### src/rtl/down_timer_pkg.sv
// down_timer_pkg: shared state type and default sizing for the down_timer block
package down_timer_pkg;
   localparam int DEF_WIDTH       = 6;
   localparam int DEF_SYNC_STAGES = 2;
   typedef enum logic [1:0] {IDLE, RUN, EXPIRED} timer_state_t;
endpackage

### src/rtl/down_timer_if.sv
// down_timer_if: control/status bundle for down_timer
//   enable : decrement qualifier
//   load   : load data as new interval (wins over enable)
//   data   : interval value
//   count  : remaining count (registered)
//   busy   : high while running
//   zero   : count == 0 (combinational)
//   done   : one-cycle expiry pulse
import down_timer_pkg::*;
interface down_timer_if #(parameter int WIDTH = DEF_WIDTH) ();
   logic             enable;
   logic             load;
   logic [WIDTH-1:0] data;
   logic [WIDTH-1:0] count;
   logic             busy;
   logic             zero;
   logic             done;
   modport master (output enable, load, data, input count, busy, zero, done);
   modport slave  (input enable, load, data, output count, busy, zero, done);
endinterface

### src/rtl/down_timer_aasd.sv
// aasd: asynchronous-assert, synchronous-deassert reset synchronizer
//   i_clk : clock
//   i_rst : raw asynchronous active-high reset
//   o_rst : internal reset, asserts at once, releases after SYNC_STAGES edges
import down_timer_pkg::*;
module aasd #(parameter int SYNC_STAGES = DEF_SYNC_STAGES) (
   input  logic i_clk,
   input  logic i_rst,
   output logic o_rst
);
   logic [SYNC_STAGES-1:0] r_sync;
   // zeros shift in from the bottom; the top flop drives the internal reset
   always_ff @(posedge i_clk or posedge i_rst)
      if (i_rst) r_sync <= '1;
      else       r_sync <= {r_sync[SYNC_STAGES-2:0], 1'b0};
   assign o_rst = r_sync[SYNC_STAGES-1];
endmodule

### src/rtl/down_timer.sv
// down_timer: loadable down-counting interval timer with Done pulse and Busy/Zero status
//   i_clk : rising-edge clock
//   i_rst : asynchronous active-high reset (released through aasd)
//   bus   : down_timer_if.slave (enable, load, data in; count, busy, zero, done out)
// Optional build macro AUTO_RELOAD_EN: reload the last interval on expiry instead of stopping.
import down_timer_pkg::*;
module down_timer #(
   parameter int WIDTH       = DEF_WIDTH,
   parameter int SYNC_STAGES = DEF_SYNC_STAGES
) (
   input  logic         i_clk,
   input  logic         i_rst,
   down_timer_if.slave  bus
);
   localparam logic [WIDTH-1:0] ONE = WIDTH'(1);
   logic             w_rst;
   logic [WIDTH-1:0] r_count;
   timer_state_t     r_state;
   logic             r_busy;
   logic             r_done;
   aasd #(.SYNC_STAGES(SYNC_STAGES)) u_aasd (.i_clk(i_clk), .i_rst(i_rst), .o_rst(w_rst));
`ifdef AUTO_RELOAD_EN
   logic [WIDTH-1:0] r_reload;
   always_ff @(posedge i_clk or posedge w_rst)
      if (w_rst)          r_reload <= '0;
      else if (bus.load)  r_reload <= bus.data;
`endif
   // RUN only ever holds a nonzero count, so the decrement never underflows
   always_ff @(posedge i_clk or posedge w_rst)
      if (w_rst) begin
         r_count <= '0;
         r_state <= IDLE;
         r_busy  <= 1'b0;
         r_done  <= 1'b0;
      end else begin
         r_done <= 1'b0;
         if (bus.load) begin
            r_count <= bus.data;
            r_state <= (bus.data != '0) ? RUN : IDLE;
            r_busy  <= (bus.data != '0);
         end else if (r_state == RUN && bus.enable) begin
            if (r_count == ONE) begin
               r_done <= 1'b1;
`ifdef AUTO_RELOAD_EN
               r_count <= r_reload;
`else
               r_count <= '0;
               r_state <= EXPIRED;
               r_busy  <= 1'b0;
`endif
            end else begin
               r_count <= r_count - ONE;
            end
         end
      end
   assign bus.count = r_count;
   assign bus.busy  = r_busy;
   assign bus.zero  = (r_count == '0);
   assign bus.done  = r_done;
endmodule

### src/flat_wrapper.sv
// flat-port wrapper written by rule: the top's interface ports become plain ports
module down_timer_flat 
#(
   parameter int WIDTH       = DEF_WIDTH,
   parameter int SYNC_STAGES = DEF_SYNC_STAGES
)
  (i_clk, i_rst, bus_enable, bus_load, bus_data, bus_count, bus_busy, bus_zero, bus_done);
  down_timer_if #(.WIDTH(WIDTH)) bus_i ();
  input  logic i_clk;
  input  logic i_rst;
  input wire logic [$bits(bus_i.enable)-1:0] bus_enable;
  input wire logic [$bits(bus_i.load)-1:0] bus_load;
  input wire logic [$bits(bus_i.data)-1:0] bus_data;
  output wire logic [$bits(bus_i.count)-1:0] bus_count;
  output wire logic [$bits(bus_i.busy)-1:0] bus_busy;
  output wire logic [$bits(bus_i.zero)-1:0] bus_zero;
  output wire logic [$bits(bus_i.done)-1:0] bus_done;
  assign bus_i.enable = bus_enable;
  assign bus_i.load = bus_load;
  assign bus_i.data = bus_data;
  assign bus_count = bus_i.count;
  assign bus_busy = bus_i.busy;
  assign bus_zero = bus_i.zero;
  assign bus_done = bus_i.done;
  down_timer #(.WIDTH(WIDTH), .SYNC_STAGES(SYNC_STAGES)) u_core (.i_clk(i_clk), .i_rst(i_rst), .bus(bus_i));
endmodule
### config.mk
export PLATFORM = asap7
export DESIGN_NAME = down_timer_flat
export DESIGN_NICKNAME = d
export VERILOG_FILES = /design/src/rtl/down_timer_pkg.sv /design/src/rtl/down_timer_if.sv /design/src/rtl/down_timer_aasd.sv /design/src/rtl/down_timer.sv /design/src/flat_wrapper.sv
export SDC_FILE = /design/constraint.sdc
export NUM_CORES = 1
export LEC_CHECK = 0
export BUFFER_PORTS_ARGS = -buffer_cell BUFx2_ASAP7_75t_R
export CORE_MARGIN = 1.2
export CORE_UTILIZATION = 45
export CORNER = BC
export CTS_CLUSTER_DIAMETER = 40
export CTS_CLUSTER_SIZE = 10
export DETAILED_ROUTE_END_ITERATION = 10
export PLACE_DENSITY = 0.71
export SYNTH_ARGS = -nofsm -noshare
export SYNTH_HDL_FRONTEND = slang
export SYNTH_SLANG_ARGS = --single-unit
### constraint.sdc
# times in ps, capacitances in fF
create_clock -name i_clk -period 260 [get_ports i_clk]
set_clock_uncertainty 15 [all_clocks]
set_input_delay 78 -clock i_clk [delete_from_list [all_inputs] [get_ports i_clk]]
set_output_delay 78 -clock i_clk [all_outputs]
set_load 2 [all_outputs]
==> summary.md, run 1 <==
| Metric | Value |
|---|---|
| Area grow syn2layout | 33.05% |
| Clk root buf | BUFx2 |
| NetSw | about 0.053 mW |
| Fin crit period | 244.7 ps |
| Starting DRT DRC Count | 9 |
| Rows | 15 |
| Leakage power | around 5.5 nW |
| Setup Fix Bufs, Post-CTS | 0 |
| Setup Crit Path Kind | flip-flop to output pin |
| Most used standard cell by instance count after synthesis | DFFASRHQNx1 |
| Final nets | about 100 |
| GRT overflow | 0 |
| Worst VDD drop | 3.686 mV |
| Setup crit end kind | output pin |
| Post-synth cell types | 18 |
| Most frequent cells after synthesis | 11 x DFFASRHQNx1, 10 x INVx1, 7 x NAND2x1 |
| Cell taking the most area after synthesis | DFFASRHQNx1 |
| Crit path launch | u_core.bus.count[1] |
| M3 routed WL | approximately 70 um |
| IO Port Bufs | 18 |
| Setup-failing EPs final | 0 |
| Diodes inserted | 0 |
| Total track usage | 0.04825 |
| Die ar. | roughly 47 um^2 |
| Fillers | 89 |
| Switch share | 0.3077 |
| HPWL after DPL | 128.3 um |
| Clock power share | 0.373 |
| Vias in the first global route | about 660 |
| Slew of the pin with the lowest slew margin | about 67 ps |
| P_int | roughly 0.12 mW |
| Tcrit/Tclk final | 0.9412 |
| Tightest Hold Check Type | flip-flop to flip-flop |
| Startpoint types | flip-flop |
| R2R Path End | u_core.bus.count[5] |
| # Max-Cap Violations | 0 |
| Number of gates resized after CTS | 0 |
| Starting Density | 0.5004 |
| Power Density | roughly 15000 nW/um^2 |
| Mapped Cells | 62 |
| Clock sink total | 11 |
| DR WL M4 | between 15 and 20 um |
| Seq/Total Area, Yosys | 0.4704 |
| Routed len/inst | about 1.3 um |
| Worst rel slew slack | 0.7906 |
| Reg2reg setup slack | 86 ps |
| Worst-Skew Late Latency | between 30 and 40 ps |
| CP arrival | 152 ps |
| Die Ht | a little under 7 um |
| Routability Congestion | 0.4552 |
| Count of pins over their slew limit | 0 |
| Unrepaired setup endpoints after global routing | false |
| Worst Setup EP | bus_zero |
| Global-route wire length before repair | roughly 270 um |
| Ys async rst share | 1.000 |
| Area of the multi-input gates | a little under 4 um^2 |
| CTS tree | done |
| CTS Buf Count | 3 |
| First-pass DRT Iterations | 2 |
| Status | completed |
| Largest net degree at the start of global routing | 17 |
| Yosys warning total | 1 |
| CTS clock-pin slew for the worst setup and hold paths | 17 ps |
| R2r startpoint | u_core.bus.count[1] |
| Share of cells above drive strength 1 | 0.3478 |
| Average instance area after synthesis | about 0.14 um^2 |
| Core ar. | ~18 um^2 |
| Synth Register Bits | 11 |
| Final hold vios | 0 |
| Vias | slightly above 600 |
| Die width | between 6 and 7 um |
| Register area | about 4.2 um^2 |
| Fmax | slightly above 4000 MHz |
| Total Wirelength | between 150 and 200 um |
| Clock Path Buffers | 2 |
| Synth Flop Type | DFFASRHQNx1 |
| Crit Path Max Fanout | 5 |
| Wl on M2 | 55 um |
| Cells on worst reg2reg path | 4 |
| Area of the mapped netlist | roughly 8.9 um^2 |
| DRC | 0 |
| # hold bufs at CTS | 0 |
| Max H-tree Level | 1 |
| Comb power frac | 0.266 |
| Setup TNS | 0 ps |
| Placed Cells incl. Taps | 118 |
| Synth area leaders | DFFASRHQNx1 47%, XNOR2x2 11%, OAI21x1 7.9% |
| Vias per cell | a little over 5 |
| Required @ worst endpoint | about 170 ps |
| Fin cells | 122 |
| Routed Antenna Nets | 0 |
| Top-Level Pins | 19 |
| Synth top area share | 0.4704 |
| Seq pwr share | 0.361 |
==> sequential cells by signal, summed over array words and instances (netlist names) <==
name / count
u_core.r_state: 1
u_core.u_aasd.r_sync: 2
u_core.bus.count: 6
u_core.bus.done: 1
u_core.bus.busy: 1
==> layout make-up <==
| class | count | share of cell area |
|---|---|---|
| flip-flops and latches | 11 | 0.3535 |
| multi-input cells | 36 | 0.3362 |
| repair buffers | 18 | 0.1112 |
| well taps | 30 | 0.07417 |
| tie cells | 12 | 0.04450 |
| inverters | 11 | 0.04203 |
| clock buffers | 4 | 0.03832 |
==> how the worst min path moves through the flow <==
stage / slack (ps) / to / startpoint / cells past startpoint
6_report: 16 / u_core.u_aasd.r_sync[1] / u_core.u_aasd.r_sync[0] / 1
5_1_grt: 17 / u_core.u_aasd.r_sync[1] / u_core.u_aasd.r_sync[0] / 1
4_1_cts: 16 / u_core.u_aasd.r_sync[1] / u_core.u_aasd.r_sync[0] / 1
3_5_place_dp: 16 / u_core.u_aasd.r_sync[1] / u_core.u_aasd.r_sync[0] / 1
3_3_place_gp: 16 / u_core.u_aasd.r_sync[1] / u_core.u_aasd.r_sync[0] / 1
2_1_floorplan: 16 / u_core.u_aasd.r_sync[1] / u_core.u_aasd.r_sync[0] / 1
==> cell usage in the layout, fill, tap and decap left out <==
cell type / count
AND4x1: 4
BUFx2: 21
NAND2x1: 7
DFFASRHQNx1: 11
TIEHIx1: 11
OAI21x1: 6
OR4x1: 2
TIELOx1: 1
XNOR2x2: 6
AND2x2: 2
AND5x1: 1
OR3x1: 1
AO22x2: 1
INVx2: 1
BUFx12: 1
INVx1: 10
AOI21x1: 1
AND3x1: 3
NOR2x1: 2
==> through the flow <==
step	power, mW	setup slack (ps)	hold WS, ps	utilization	area [um^2]
CTS	0.1746	15.34	16.48	0.6658	11.80
global placement	0.1098	50.58	16.20	0.6403	11.34
floorplan	0.09806	67.77	15.83	-	9.302
finish	0.1736	15.29	16.48	0.6658	11.80
detailed placement	0.1104	51.12	16.47	0.6403	11.34
global route	0.1800	10.02	17.40	0.6658	11.80
==> power groups by stage <==
stage / combinational, mW / clock (mW) / sequential, mW
2_1_floorplan: 0.0352 / 0 / 0.0628
3_3_place_gp: 0.0460 / 0 / 0.0638
3_5_place_dp: 0.0465 / 0 / 0.0639
4_1_cts: 0.0466 / 0.0654 / 0.0627
5_1_grt: 0.0489 / 0.0677 / 0.0633
6_report: 0.0462 / 0.0648 / 0.0626
==> logic make-up after synthesis <==
group	share of synthesized area
AOI/OAI and AO/OA	0.1086
xor gates and xnor gates	0.1086
buffers and inverters	0.07237
DFF	0.4704
other	0.009868
and+or+nand+nor	0.2303
==> worst max-delay path, stage by stage, from the launching register on <==
cell         delay (ps)
DFFASRHQNx1          52
AND4x1               33
AND3x1               20
BUFx2                15
==> routing by layer <==
metal / GRT usage / share of wire / up-vias
M1: - / - / 246
M2: 0.09584 / 0.35 / 318
M3: 0.08611 / 0.43 / 39
M4: 0.02569 / 0.11 / 20
M5: 0.03229 / 0.096 / 0
M6: 0 / 0 / 0
M7: 0 / 0 / -
Note: power is estimated with default switching activity, not from simulation.
==> run 2: changes to the inputs <==
--- a/config.mk
+++ b/config.mk
@@ -7,12 +7,12 @@
 export LEC_CHECK = 0
 export BUFFER_PORTS_ARGS = -buffer_cell BUFx2_ASAP7_75t_R
 export CORE_MARGIN = 1.2
-export CORE_UTILIZATION = 45
+export CORE_UTILIZATION = 55
 export CORNER = BC
 export CTS_CLUSTER_DIAMETER = 40
 export CTS_CLUSTER_SIZE = 10
 export DETAILED_ROUTE_END_ITERATION = 10
-export PLACE_DENSITY = 0.71
+export PLACE_DENSITY = 0.84
 export SYNTH_ARGS = -nofsm -noshare
 export SYNTH_HDL_FRONTEND = slang
 export SYNTH_SLANG_ARGS = --single-unit
==> summary.md, run 2 (same netlist as run 1, synthesis figures left out) <==
| Metric | Value |
|---|---|
| Status | completed |
| IO Port Bufs | 18 |
| Switch share | 0.3061 |
| First-pass DRT Iterations | 2 |
| Leakage power | 5.507 nW |
| Start point of the worst hold path | u_core.u_aasd.r_sync[0] |
| Tightest Hold Check Type | flip-flop to flip-flop |
| Setup Fix Bufs, Post-CTS | 0 |
| Routability Congestion | between 0.4 and 0.5 |
| Setup crit end kind | output pin |
| Power Density | 14760 nW/um^2 |
| Clock power share | 0.370 |
| Number of gates resized after CTS | 0 |
| CTS tree | done |
| Worst hold path depth | 1 |
| Placed cell area | 11.28 um^2 |
| Fin crit period | approximately 240 ps |
| Setup-failing EPs final | 0 |
| Placement Setup Slack | 50.86 ps |
| Die Ht | about 6.4 um |
| Clk root buf | BUFx2 |
| Worst-Skew Late Latency | approximately 30 ps |
| Rows | 14 |
| Top-Level Pins | 19 |
| Design area | 11.74 um^2 |
| Die width | 6.414 um |
| Unrepaired setup endpoints after global routing | false |
| Crit Path Max Fanout | 5 |
| Vias per cell | 5.225 |
| Worst VDD drop | a little under 6 mV |
| DRC | 0 |
| Commonest non-fill, non-tap cell in the layout | BUFx2 |
| Core ar. | ~15 um^2 |
| M3 routed WL | approximately 75 um |
| Clock sink total | 11 |
| Cells on worst reg2reg path | 4 |
| Routed Antenna Nets | 0 |
| Routed len/inst | between 1 and 1.5 um |
| Commonest non-fill, non-tap cells in the layout | 21 x BUFx2, 11 x DFFASRHQNx1, 11 x TIEHIx1 |
| NetSw | 0.05301 mW |
| Total track usage | 0.04695 |
| Vias | ~630 |
| Fmax | 4101 MHz |
| Fillers | 76 |
| Area of the multi-input gates | approximately 4.0 um^2 |
| Final nets | roughly 100 |
| Required @ worst endpoint | between 150 and 200 ps |
| # Max-Cap Violations | 0 |
| Hold Path End | u_core.u_aasd.r_sync[1] |
| Count of pins over their slew limit | 0 |
| HPWL after DPL | 122.8 um |
| P_int | around 0.12 mW |
| Diodes inserted | 0 |
| Slew of the pin with the lowest slew margin | approximately 65 ps |
| Placed Cells incl. Taps | 116 |
| # hold bufs at CTS | 0 |
| Global-route wire length before repair | 250 um |
| Reg2reg setup slack | around 86 ps |
| Area grow syn2layout | 32.40% |
| Setup Crit Path Kind | flip-flop to output pin |
| CP arrival | between 150 and 200 ps |
| Largest net degree at the start of global routing | 17 |
| Max reg flops | 6 |
| DR WL M4 | roughly 13 um |
| Setup TNS | 0 ps |
| Worst rel slew slack | 0.7968 |
| Share of cells above drive strength 1 | 0.3478 |
| Starting Density | 0.5949 |
| CTS clock-pin slew for the worst setup and hold paths | between 15 and 20 ps |
| Clock Path Buffers | 2 |
| Startpoint types | flip-flop |
| Total Wirelength | 152 um |
| Vias in the first global route | 626 |
| Fin cells | between 100 and 150 |
| R2r startpoint | u_core.bus.count[1] |
| Comb power frac | 0.268 |
| CTS Buf Count | 3 |
| Tcrit/Tclk final | 0.9378 |
| Register area | between 4 and 5 um^2 |
| R2R Path End | u_core.bus.count[5] |
| Seq pwr share | 0.362 |
| Max H-tree Level | 1 |
| Die ar. | around 41 um^2 |
| GRT overflow | 0 |
| Wl on M2 | 52 um |
| Worst Slack Setup Final | about 16 ps |
| Starting DRT DRC Count | 9 |
| Final hold vios | 0 |
-- run 2: cell counts in the layout (fill, tap and decap cells not counted) --
Identical to the previous run, type by type.
-- run 2: power groups by stage --
| stage | sequential (mW) | combinational, mW | clock [mW] |
|---|---|---|---|
| 4_1_cts | 0.0627 | 0.0465 | 0.0645 |
| 2_1_floorplan | 0.0628 | 0.0352 | 0 |
| 3_5_place_dp | 0.0640 | 0.0462 | 0 |
| 3_3_place_gp | 0.0639 | 0.0458 | 0 |
| 5_1_grt | 0.0632 | 0.0488 | 0.0661 |
| 6_report | 0.0627 | 0.0464 | 0.0641 |
-- run 2: how the worst max path moves through the flow --
stage | start | end | slack, ps | cells after the start
after floorplan | u_core.bus.count[1] | bus_zero | 68 | 2
after global placement | u_core.bus.count[1] | bus_zero | 51 | 3
after detailed placement | u_core.bus.count[1] | bus_zero | 51 | 3
after CTS | u_core.bus.count[1] | bus_zero | 15 | 3
after global routing | u_core.bus.count[1] | bus_zero | 11 | 3
final | u_core.bus.count[1] | bus_zero | 16 | 3
-- run 2: metal layers --
metal / up-vias / global-route usage / share of wire
M1: 246 / - / -
M2: 326 / 0.09489 / 0.34
M6: 0 / 0 / 0
M7: - / 0 / 0
M4: 12 / 0.02018 / 0.086
M5: 0 / 0.02383 / 0.072
M3: 43 / 0.09189 / 0.49
-- run 2: cell type report --
cell class	instances	share of cell area
Clock buffer	4	0.03851
Inverter	11	0.04224
Multi-Input combinational cell	36	0.3379
Timing Repair Buffer	18	0.1118
Sequential cell	11	0.3553
Tap cell	28	0.06957
Tie cell	12	0.04472
-- run 2: critical path: stages, from the launching register on --
cell	delay, ps
DFFASRHQNx1	52
AND4x1	34
AND3x1	19
BUFx2	15
-- run 2: stage by stage --
step                total power [mW]  hold WS [ps]    util
floorplan                    0.09806         15.83       -
global placement              0.1097         16.63  0.7573
detailed placement            0.1102         17.31  0.7573
CTS                           0.1737         17.32  0.7877
global route                  0.1781         19.07  0.7877
finish                        0.1732         17.53  0.7877
==> run 3: changes to the inputs <==
--- a/config.mk
+++ b/config.mk
@@ -5,14 +5,14 @@
 export SDC_FILE = /design/constraint.sdc
 export NUM_CORES = 1
 export LEC_CHECK = 0
-export BUFFER_PORTS_ARGS = -buffer_cell BUFx2_ASAP7_75t_R
 export CORE_MARGIN = 1.2
 export CORE_UTILIZATION = 55
 export CORNER = BC
 export CTS_CLUSTER_DIAMETER = 40
 export CTS_CLUSTER_SIZE = 10
 export DETAILED_ROUTE_END_ITERATION = 10
-export PLACE_DENSITY = 0.84
+export DONT_BUFFER_PORTS = 1
+export PLACE_DENSITY = 0.73
 export SYNTH_ARGS = -nofsm -noshare
 export SYNTH_HDL_FRONTEND = slang
 export SYNTH_SLANG_ARGS = --single-unit
==> summary.md, run 3 (same netlist as run 1, synthesis figures left out) <==
| Metric | Value |
|---|---|
| Status | completed |
| Worst-Skew Late Latency | approximately 29 ps |
| Unrepaired setup endpoints after global routing | false |
| CTS Buf Count | 3 |
| M4 Resource Use GR | 0.02321 |
| Clock sink total | 11 |
| Power Density | ~14000 nW/um^2 |
| Vias per cell | about 5.6 |
| Total Wirelength | around 150 um |
| Global-route wire length before repair | 237 um |
| Start point of the worst hold path | u_core.u_aasd.r_sync[0] |
| Tcrit/Tclk final | 0.8906 |
| Total track usage | 0.04694 |
| Leakage power | approximately 4.5 nW |
| Fmax | around 4300 MHz |
| Setup crit end kind | output pin |
| R2r startpoint | u_core.bus.count[1] |
| GRT overflow | 0 |
| R2R Path End | u_core.bus.count[5] |
| Die ar. | slightly above 40 um^2 |
| Setup-failing EPs final | 0 |
| Worst Slack Setup Final | roughly 28 ps |
| First-pass DRT Iterations | 1 |
| HPWL after DPL | ~120 um |
| Slew of the pin with the lowest slew margin | roughly 62 ps |
| Max H-tree Level | 1 |
| Vias | about 570 |
| Setup Crit Path Kind | flip-flop to output pin |
| Starting DRT DRC Count | 0 |
| Max reg flops | 6 |
| Top-Level Pins | 19 |
| Routability Congestion | around 0.47 |
| Core ar. | 14.90 um^2 |
| Worst VDD drop | about 3.3 mV |
| Final nets | 85 |
| CP arrival | 139 ps |
| Required @ worst endpoint | approximately 170 ps |
| Routed len/inst | 1.451 um |
| Largest net degree at the start of global routing | 17 |
| Reg2reg setup slack | between 80 and 90 ps |
| Crit path launch | u_core.bus.count[1] |
| Clk root buf | BUFx2 |
| Starting Density | 0.5949 |
| Area grow syn2layout | 15.78% |
| DRC | 0 |
| CTS clock-pin slew for the worst setup and hold paths | approximately 15 ps |
| Share of cells above drive strength 1 | 0.1892 |
| Setup TNS | 0 ps |
| Final hold vios | 0 |
| CTS tree | done |
| Routed Antenna Nets | 0 |
| Die Ht | about 6.4 um |
| GR Util M2 | 0.08379 |
| Fin crit period | approximately 230 ps |
| Commonest non-fill, non-tap cells in the layout | 11 x DFFASRHQNx1, 11 x TIEHIx1, 10 x INVx1 |
| # hold bufs at CTS | 0 |
| Rows | 14 |
| Tightest Hold Check Type | flip-flop to flip-flop |
| Clock Path Buffers | 2 |
| Tot Pwr | about 0.14 mW |
| M3 Usage GRT | 0.08185 |
| Count of pins over their slew limit | 0 |
| IO Port Bufs | 0 |
| Cells on worst reg2reg path | 4 |
| Setup Fix Bufs, Post-CTS | 0 |
| Placement Setup Slack | approximately 63 ps |
| # Max-Cap Violations | 0 |
| Vias in the first global route | about 530 |
| Diodes inserted | 0 |
| Number of gates resized after CTS | 0 |
| Die width | about 6.4 um |
| Startpoint types | flip-flop |
| Placed cell area | 9.973 um^2 |
| Design area | between 10 and 15 um^2 |
| Worst Setup EP | bus_zero |
| Global routing's busiest layer | M2 |
| Crit Path Max Fanout | 5 |
| Worst rel slew slack | 0.8051 |
| Worst hold slack | 16.71 ps |
==> run 3: cell count changes in the layout (fill, tap and decap cells not counted) <==
cell    change
BUFx2      -17
BUFx12      -1
==> run 3: worst min-delay path by stage <==
stage                                          to  slack (ps)  depth (start not counted)
after detailed placement  u_core.u_aasd.r_sync[1]          17                          1
after global placement    u_core.u_aasd.r_sync[1]          17                          1
after CTS                 u_core.u_aasd.r_sync[1]          17                          1
after floorplan           u_core.u_aasd.r_sync[1]          16                          1
after global routing      u_core.u_aasd.r_sync[1]          17                          1
final                     u_core.u_aasd.r_sync[1]          17                          1
==> run 3: cell type report <==
class                      count  area (um^2)
tie                           12       0.5249
clock buffer                   4       0.2916
tap                           28       0.8165
inverter                      11       0.4957
fill                          82        4.636
sequential                    11        4.170
multi-input combinational     36        3.966
==> run 3: critical path: stages, from the launching register on <==
cell	delay [ps]
DFFASRHQNx1	52
AND4x1	33
AND3x1	24
==> run 3: through the flow <==
| step | instances | utilization |
|---|---|---|
| 4_1_cts | 102 | 0.6888 |
| 6_report | 102 | 0.6888 |
| 5_1_grt | 102 | 0.6888 |
| 3_5_place_dp | 98 | 0.6693 |
| 3_3_place_gp | 98 | 0.6693 |
| 2_1_floorplan | 72 | - |
==> run 3: power by group <==
part / internal [mW] / switching, mW
registers: 0.0554 / 0.00740
clock network: 0.0204 / 0.0207
logic: 0.0170 / 0.0177
total: 0.0928 / 0.0458
==> run 3: layer usage <==
| metal | vias to the layer above | routed length (um) |
|---|---|---|
| M1 | 210 | - |
| M2 | 297 | 48 |
| M3 | 46 | 63 |
| M4 | 18 | 15 |
| M5 | 0 | 21 |
| M6 | 0 | 0 |
| M7 | - | 0 |
